## config.mk

```make
export PLATFORM = ihp-sg13g2
export DESIGN_NAME = pulse_counter_capture
export DESIGN_NICKNAME = d
export VERILOG_FILES = /design/src/rtl/pulse_counter_capture.sv
export SDC_FILE = /design/constraint.sdc
export NUM_CORES = 1
export LEC_CHECK = 0
export BUFFER_PORTS_ARGS = -buffer_cell sg13g2_buf_1
export CAP_MARGIN = 0
export CORE_MARGIN = 22
export CORE_UTILIZATION = 61
export DETAILED_ROUTE_END_ITERATION = 8
export PLACE_DENSITY = 0.85
export SKIP_CTS_REPAIR_TIMING = 1
export SLEW_MARGIN = 20
export SYNTH_ARGS = -nofsm -noshare
export SYNTH_HDL_FRONTEND = slang
export SYNTH_SLANG_ARGS = --single-unit
```

## constraint.sdc

```tcl
create_clock -name clk -period 2.32 [get_ports clk]
set_input_delay 0.116 -clock clk [delete_from_list [all_inputs] [get_ports clk]]
set_output_delay 0.116 -clock clk [all_outputs]
set_load 0.02 [all_outputs]
```

## src/rtl/pulse_counter_capture.sv

```systemverilog
// Gated pulse-rate measurement.
// A two-flop synchroniser plus an edge-detect flop turns the asynchronous
// sig_in into a one-cycle rising-edge pulse. A start request opens a window
// of gate_len cycles. During the window the edges are counted into a
// saturating accumulator. When the window closes, the count is captured into
// cmpt and a one-cycle done strobe is issued.
//
// Handshake: start is a single-cycle request. It is accepted only while the
// block is idle (busy=0), which includes the done cycle. A start seen while
// busy is dropped. done is a one-cycle strobe: on that cycle cmpt/ovf
// change, and they hold until the next done.
module pulse_counter_capture #(
  parameter int WIDTH  = 8,
  parameter int GATE_W = 16
) (
  input  logic              clk,
  input  logic              rst,
  input  logic              sig_in,
  input  logic              start,
  input  logic [GATE_W-1:0] gate_len,
  output logic [WIDTH-1:0]  cmpt,
  output logic              done,
  output logic              busy,
  output logic              ovf,
  output logic              state_dbg
);

  typedef enum logic {
    IDLE = 1'b0,
    MEAS = 1'b1
  } state_t;

  localparam logic [WIDTH-1:0]  ACC_MAX  = '1;
  localparam logic [GATE_W-1:0] GATE_ONE = GATE_W'(1);

  state_t            state_q;
  logic              s1_q, s2_q, s3_q;
  logic [WIDTH-1:0]  acc_q, acc_d;
  logic              ovf_acc_q, ovf_acc_d;
  logic [GATE_W-1:0] gate_cnt_q;
  logic [WIDTH-1:0]  cmpt_q;
  logic              done_q, busy_q, ovf_q;
  logic              pulse_edge;

  // Synchroniser and edge-detect history. This runs all the time, so the
  // edge pulse is single and never counted twice around a window boundary.
  always_ff @(posedge clk or posedge rst) begin
    if (rst) begin
      s1_q <= 1'b0;
      s2_q <= 1'b0;
      s3_q <= 1'b0;
    end else begin
      s1_q <= sig_in;
      s2_q <= s1_q;
      s3_q <= s2_q;
    end
  end

  assign pulse_edge = s2_q & ~s3_q;

  // Saturating accumulator step. At the maximum value the count holds and
  // the sticky overflow flag is set instead of wrapping.
  always_comb begin
    acc_d     = acc_q;
    ovf_acc_d = ovf_acc_q;
    if (pulse_edge) begin
      if (acc_q == ACC_MAX) begin
        ovf_acc_d = 1'b1;
      end else begin
        acc_d = acc_q + 1'b1;
      end
    end
  end

  // Measurement FSM with registered outputs.
  always_ff @(posedge clk or posedge rst) begin
    if (rst) begin
      state_q    <= IDLE;
      acc_q      <= '0;
      ovf_acc_q  <= 1'b0;
      gate_cnt_q <= '0;
      cmpt_q     <= '0;
      done_q     <= 1'b0;
      busy_q     <= 1'b0;
      ovf_q      <= 1'b0;
    end else begin
      done_q <= 1'b0;
      case (state_q)
        IDLE: begin
          if (start) begin
            if (gate_len != '0) begin
              state_q    <= MEAS;
              busy_q     <= 1'b1;
              gate_cnt_q <= gate_len;
              acc_q      <= '0;
              ovf_acc_q  <= 1'b0;
            end else begin
              // An empty window completes at once with a zero count.
              done_q <= 1'b1;
              cmpt_q <= '0;
              ovf_q  <= 1'b0;
            end
          end
        end
        MEAS: begin
          gate_cnt_q <= gate_cnt_q - 1'b1;
          acc_q      <= acc_d;
          ovf_acc_q  <= ovf_acc_d;
          if (gate_cnt_q == GATE_ONE) begin
            // The last window cycle still counts its edge.
            state_q <= IDLE;
            busy_q  <= 1'b0;
            done_q  <= 1'b1;
            cmpt_q  <= acc_d;
            ovf_q   <= ovf_acc_d;
          end
        end
        default: begin
          state_q <= IDLE;
          busy_q  <= 1'b0;
        end
      endcase
    end
  end

  assign cmpt      = cmpt_q;
  assign done      = done_q;
  assign busy      = busy_q;
  assign ovf       = ovf_q;
  assign state_dbg = state_q;

endmodule

```

; After elaboration in Yosys (flattened, before gate mapping)
; Cells that the tools add are included.
[word_totals]
output_inout_bits = 12
register_bits = 40
in_bits = 20
elab_cells = 59
[op_classes]
n_addsub = 2
bitwise = 3
n_mux = 33
n_reduce_logical = 4
n_eq_ne = 6
[ops]
columns = op, count
row1 = $mux W8, 7
row2 = $mux W16, 2
row3 = $pmux W16 S2, 1
row4 = $pmux W8 S2, 2
row5 = $eq A16 B1 Y1 const B, 1
row6 = $mux W1, 16
row7 = $reduce_bool A16 Y1, 1
row8 = $sub A16 B1 Y16 const B, 1
row9 = $pmux W1 S2, 5
row10 = $add A8 B1 Y8 const B, 1
row11 = $eq A8 B8 Y1 const B, 1
row12 = $ne A2 B2 Y1 const B, 3
row13 = $reduce_and A3 Y1, 2
row14 = $ne A2 B1 Y1 const B, 1
row15 = $not A1 Y1, 2
row16 = $reduce_and A2 Y1, 1
row17 = $and A1 B1 Y1, 1

; Longest topological paths before layout
; Gate-level depths: netlist (run 1).
[logic_depth]
word_depth = 5
ltp_mapped = 7
ltp_nobuf = 5

; Worst setup path after synthesis (run 1)
; No wires, ideal clock.
[synth_timing]
path_kind = register to register
start = register gate_cnt_q[4]
end = register cmpt_q[0] (netlist: cmpt[0])
setup_ns = 0.119
path_buffers = 1
synth_period_minus_slack_ns = 1.133
path_slack_ns = 1.187
t_required_ns = 2.201
arrival_ns = 1.014
path_stages_with_launch = 7
cell_sequence = dfrbpq_1 nor4_2 nand4_1 nor3_2 a21oi_2 buf_8 mux2_1
[synth_via]
elab_chain_cells = 3
[synth_rtl]
columns = element, line_no
row1 = from (decl), 40  ; logic [GATE_W-1:0] gate_cnt_q;
row2 = from (signal assigned), 94  ; gate_cnt_q <= gate_len;
row3 = from (signal assigned), 106  ; gate_cnt_q <= gate_cnt_q - 1'b1;
row4 = $eq A16 B1 Y1, 109  ; if (gate_cnt_q == GATE_ONE) begin
row5 = $ne A2 B1 Y1 (no source line), --
row6 = $reduce_and A3 Y1 (no source line), --
row7 = to (signal assigned), 82  ; cmpt_q <= '0;
row8 = to (signal assigned), 100  ; cmpt_q <= '0;
row9 = to (signal assigned), 114  ; cmpt_q <= acc_d;
row10 = to (decl), 41  ; logic [WIDTH-1:0] cmpt_q;
; Every way passes these cells.
; A chain may end at the register's enable or synchronous reset.

; Worst setup path after layout (run 1)
[layout_timing]
start = register gate_cnt_q[4]
end = register cmpt_q[3] (netlist: cmpt[3])
; Same word-level chain as after synthesis.

==> results of run 1 <==
power by group through the flow:
stage	Clock (W)	Combinational, W	Sequential [W]
global route	0.000323	0.000344	0.00132
detailed placement	0	0.000301	0.00132
finish	0.000285	0.000304	0.00131
floorplan	0	0.000245	0.00128
global placement	0	0.000289	0.00131
CTS	0.000295	0.000302	0.00131
registers in the layout, summed over array words and instances, names as in the netlist:
signal      count
ovf             1
cmpt            8
s2_q            1
s3_q            1
state_dbg       1
busy            1
ovf_acc_q       1
done            1
s1_q            1
acc_q           8
gate_cnt_q     16
synth_stat cells, drive strengths merged:
cell    number
a21o        10
a21oi       16
a221oi       3
a22oi        6
and2         3
and3         3
and4         1
buf          7
dfrbpq      40
inv         14
mux2         8
nand2       18
nand2b       1
nand3       13
nand3b       3
nand4        5
nor2        15
nor2b        9
nor3         8
nor4         7
o21ai       12
or2          2
or3          1
xor2         1
worst max-delay path: stages, from the launching register on:
cell and delay, ps:
dfrbpq_1 220, nor4_2 200, nand4_1 230, nor3_2 200, a21oi_2 120, buf_1 170
mux2_1 170
layer usage:
metal / global-route usage, % / up-vias / part of all wire, %
Metal1: - / 859 / -
Metal2: 16.5 / 716 / 52
Metal3: 10.1 / 38 / 46
Metal4: 0 / 0 / 2.3
Metal5: 0 / - / 0
logic make-up (layout without fill, tap and decap cells):
group,count (synthesis),count (layout),synth area share (%)
AND/OR/NAND/NOR,89,89,23.5
AO/OA/AOI/OAI,47,47,14.0
multiplexers,8,8,3.88
XOR/XNOR,1,1,0.388
buffers and inverters,21,68,5.91
flip-flops,40,40,52.4
worst max path at each step:
stage | slack [ps] | end | start
2_1_floorplan | 1190 | cmpt[0] | gate_cnt_q[4]
3_3_place_gp | 870 | gate_cnt_q[9] | gate_len[10]
3_5_place_dp | 770 | gate_cnt_q[9] | gate_len[10]
4_1_cts | 910 | cmpt[3] | gate_cnt_q[4]
5_1_grt | 790 | cmpt[3] | gate_cnt_q[4]
6_report | 890 | cmpt[3] | gate_cnt_q[4]
stage by stage:
| step | instance area, sq um | power, W | worst slack, ps |
|---|---|---|---|
| after floorplan | 3740 | 0.00153 | 1190 |
| after CTS | 4050 | 0.00190 | 907 |
| after detailed placement | 3920 | 0.00162 | 770 |
| after global placement | 3920 | 0.00160 | 869 |
| final | 4060 | 0.00190 | 895 |
| after global routing | 4060 | 0.00199 | 788 |
cell type report:
type | count | area [sq um]
sequential | 40 | 1960
fill | 295 | 1850
multi-input combinational | 145 | 1560
timing repair buffer | 45 | 336
clock buffer | 9 | 131
inverter | 14 | 76.2
placed cells by master, fill, tap and decap left out:
cell type      count
o21ai_1           12
and3_1             3
nor2b_1            9
nand2_1           17
nor4_1             2
nand2b_1           1
a21oi_2            6
nand4_1            5
a21oi_1           10
buf_1             44
inv_1             14
nor4_2             5
a22oi_1            6
a221oi_1           3
and4_1             1
nand2_2            1
nand3_1           13
nand3b_1           3
buf_4              9
or2_1              2
dlygate4sd3_1      1
nor3_2             3
a21o_1            10
dfrbpq_1          40
or3_1              1
and2_1             3
xor2_1             1
nor3_1             5
nor2_1            15
mux2_1             8
==> results.cfg, run 1 <==
[clock_tree]
cts_tree = built
cts_max_path_buffers = 2
cts.htree.levels = 3
cts_made_buffers = 9
cts_sinks = 40
clock-root-buffer = buf_4
clk_latency_ps = 230
clk_pin_slew_ps = 40

[sta]
fin_hold_ws_ps = 96.5
tightest_slew_ps = 359
max_freq_mhz = 702
post-route-period-util_pct = 61.4
slew-limit-headroom_pct = 85.7
tns_ps = 0
clock_skew_ps = 6.54
rsz0062_at_grt = false
min_period_ps = 1430
maxSlewViolCount = 0
finalHoldViolCount = 0
drv_fanout = 0
final-setup-viol-count = 0

[status]
outcome = finished clean

[synthesis]
yosysWarnings = 1
syn_inst = 206
synth_area_leaders = dfrbpq_1 (52%), mux2_1 (3.9%), a21o_1 (3.4%)
syn-num-nets = 226
seq_area_frac_synth_pct = 52.4
ys_types = 31
syn_avg_cell_area_sq_um = 18.2
syn_area_sq_um = 3740
synth_top_area_cell = dfrbpq_1
synth_top_area_share_pct = 52.4
ys_ff_latch = 40

[pwr]
seq_power_share_pct = 69.0
powerDensity_nw_per_um2 = 467
leakage_nw = 133
swShare_pct = 22.6
power.switching_w = 0.000428
ir_worst_vdd_uv = 11300
power_frac_comb_pct = 16.0
intPower_w = 0.00147
p_clk_share_pct = 15.0

[worst_hold_path]
hold_end = gate_cnt_q[7]
worstHoldStart = gate_len[7]
whs_path_depth = 3
hold_path_class = primary input to flip-flop

[floorplanning]
pin_count = 32
initial_core_util_pct = 63.3
rows = 20
die_y_um = 122
coreArea_sq_um = 5910
fp.dieW_um = 122
num_tap_cells = 0
dieArea_sq_um = 15000

[placed_design]
numPortBuffers = 31
dpl.hpwl_um = 4910
post-place-cells = 243
place_congestion = 0.498

[drt]
wl_metal2_um = 3210
metal4_length_um = 141
first_pass_iters = 4
vias = 1613
metal3_length_um = 2860
ant_nets = 0
routed_wl_um = 6210
post_drt_via_cell_ratio = 6.38
first_iter_violations = 100
wl_per_cell_um = 24.5
drc = 0

[grt]
grt_max_degree = 9
first_global_vias = 1733
antenna_found_initial = 0
grt_pass1_wl_um = 10400
grt_usage_pct = 6.43
gr-total-overflow = 0

[layout]
nets = 275
n_antenna_cell = 0
drive_gt1_share_pct = 9.49
fin_util_pct = 68.7
syn2layout_area_growth_pct = 8.58
layout.cells.non_filler = 253

[setup_path]
reg2regPathDepth = 6
worstPathRequired_ps = 2420
path_class = flip-flop to flip-flop
end_kind = flip-flop
critPathLaunchType = flip-flop
worstPathMaxFanout = 6
r2r_start = gate_cnt_q[4]
arrival_ps = 1530
r2r-end = cmpt[3]
r2r_slack_ps = 890

[flow_run]
max_cap_violations = 0
(Power assumes the default switching activity.)
==> run 2: changes to the inputs <==
--- a/config.mk
+++ b/config.mk
@@ -8,9 +8,9 @@
 export BUFFER_PORTS_ARGS = -buffer_cell sg13g2_buf_1
 export CAP_MARGIN = 0
 export CORE_MARGIN = 22
-export CORE_UTILIZATION = 61
+export CORE_UTILIZATION = 57
 export DETAILED_ROUTE_END_ITERATION = 8
-export PLACE_DENSITY = 0.85
+export PLACE_DENSITY = 0.79
 export SKIP_CTS_REPAIR_TIMING = 1
 export SLEW_MARGIN = 20
 export SYNTH_ARGS = -nofsm -noshare
==> constraint.sdc (replaced) <==
create_clock -name clk -period 1.4 [get_ports clk]
set_input_delay 0.07 -clock clk [delete_from_list [all_inputs] [get_ports clk]]
set_output_delay 0.07 -clock clk [all_outputs]
set_load 0.02 [all_outputs]
==> run 2 against run 1 <==
  * Clock power is 62% higher
  * Non-clock buffer count rose by 8
  * Count of clock-buffer cells in the layout unchanged
==> results.cfg, run 2 (synthesized netlist as in run 1, its figures left out) <==
[clock_tree]
cts_made_buffers = 9
cts_tree = built
clk_latency_ps = 220
clk_pin_slew_ps = 40
clock-root-buffer = buf_4
cts.htree.levels = 3
cts_max_path_buffers = 2
cts_sinks = 40

[drt]
vias = 1634
wl_metal2_um = 3250
first_iter_violations = 101
post_drt_via_cell_ratio = 6.26
ant_nets = 0
routed_wl_um = 6160
first_pass_iters = 4
metal3_length_um = 2810
drc = 0
wl_per_cell_um = 23.6
metal4_length_um = 102

[sta]
rsz0062_at_grt = false
tightest_slew_ps = 237
post-route-period-util_pct = 92.9
final-setup-viol-count = 0
max_freq_mhz = 769
drv_fanout = 0
tns_ps = 0
clock_skew_ps = 4.92
min_period_ps = 1300
maxSlewViolCount = 0
slew-limit-headroom_pct = 90.6
finalHoldViolCount = 0

[status]
outcome = finished clean

[setup_path]
worstPathRequired_ps = 1500
worstPathMaxFanout = 7
r2r_start = gate_cnt_q[4]
r2r_slack_ps = 100
reg2regPathDepth = 6
end_kind = flip-flop
critPathLaunchType = flip-flop
path_cells = nor4_2, nand4_1, nor3_2, a21oi_2, buf_2, mux2_1
cp_slowest_cell = nand4_1
r2r-end = ovf
endpoint = ovf
slowest_delay_ps = 230
path_class = flip-flop to flip-flop
arrival_ps = 1400
cp-startpoint = gate_cnt_q[4]

[layout]
fin_area_sq_um = 4130
syn2layout_area_growth_pct = 10.3
multi_input_area_sq_um = 1560
mostFrequentLayoutCells = buf_1 (49), dfrbpq_1 (40), nand2_1 (17), nor2_1 (15), inv_1 (14)
nets = 283
largest_register = gate_cnt_q
n_antenna_cell = 0
layout_commonest_cell = buf_1
nFillCells = 333
regArea_sq_um = 1960
fin_util_pct = 64.5
drive_gt1_share_pct = 10.3
largest_reg_flops = 16

[pwr]
powerDensity_nw_per_um2 = 759
total_power_w = 0.00313
leakage_nw = 160
ir_worst_vdd_uv = 8470

[floorplanning]
dieArea_sq_um = 15600
fp.dieW_um = 125
pin_count = 32
initial_core_util_pct = 58.5
num_tap_cells = 0
rows = 21
coreArea_sq_um = 6400
die_y_um = 125

[grt]
grt_max_degree = 9
antenna_found_initial = 0
first_global_vias = 1627
grt_usage_pct = 5.70
grt_pass1_wl_um = 9940
gr-total-overflow = 0

[flow_run]
max_cap_violations = 0

[placed_design]
dpl.hpwl_um = 5030
numPortBuffers = 31
place_area_sq_um = 3980
place_congestion = 0.525

[worst_hold_path]
worstHoldStart = gate_len[7]
hold_path_class = primary input to flip-flop
run 2: metrics by stage:
stage / cells / worst slack [ps] / hold WS, ps
3_3_place_gp: 251 / 142 / 154
3_5_place_dp: 251 / 85.1 / 155
6_report: 261 / 99.9 / 58.5
2_1_floorplan: 206 / 267 / 102
4_1_cts: 260 / 107 / -81.5
5_1_grt: 261 / 9.51 / 45.7
run 2: per-layer routing:
| layer | up-vias | share of wire (%) | GRT usage, % |
|---|---|---|---|
| Metal1 | 879 | - | - |
| Metal2 | 736 | 53 | 14.2 |
| Metal3 | 19 | 46 | 9.23 |
| Metal4 | 0 | 1.7 | 0 |
| Metal5 | - | 0 | 0 |
run 2: final cells by class:
cell class              count  share of cell area (%)
repair buffers             53                    9.67
flip-flops and latches     40                    47.5
clock buffers               9                    3.16
multi-input cells         145                    37.8
inverters                  14                    1.85
run 2: worst max-delay path: cells and delay by family, from the launching register on:
| family | cells | cell delay [ps] |
|---|---|---|
| compound gates | 1 | 80 |
| simple gates | 3 | 590 |
| buf+inv | 1 | 160 |
| mux | 1 | 150 |
| flops | 1 | 220 |
run 2: how the worst min path moves through the flow:
| stage | end | slack, ps | depth (start not counted) |
|---|---|---|---|
| 2_1_floorplan | s1_q | 100 | 0 |
| 3_3_place_gp | s1_q | 150 | 1 |
| 3_5_place_dp | s1_q | 160 | 1 |
| 4_1_cts | s1_q | -80 | 1 |
| 5_1_grt | gate_cnt_q[8] | 50 | 3 |
| 6_report | gate_cnt_q[7] | 60 | 3 |
run 2: power by group:
part | internal (W) | switching, W
Combinational | 0.000249 | 0.000258
Clock | 0.000235 | 0.000227
Sequential | 0.00196 | 0.000207
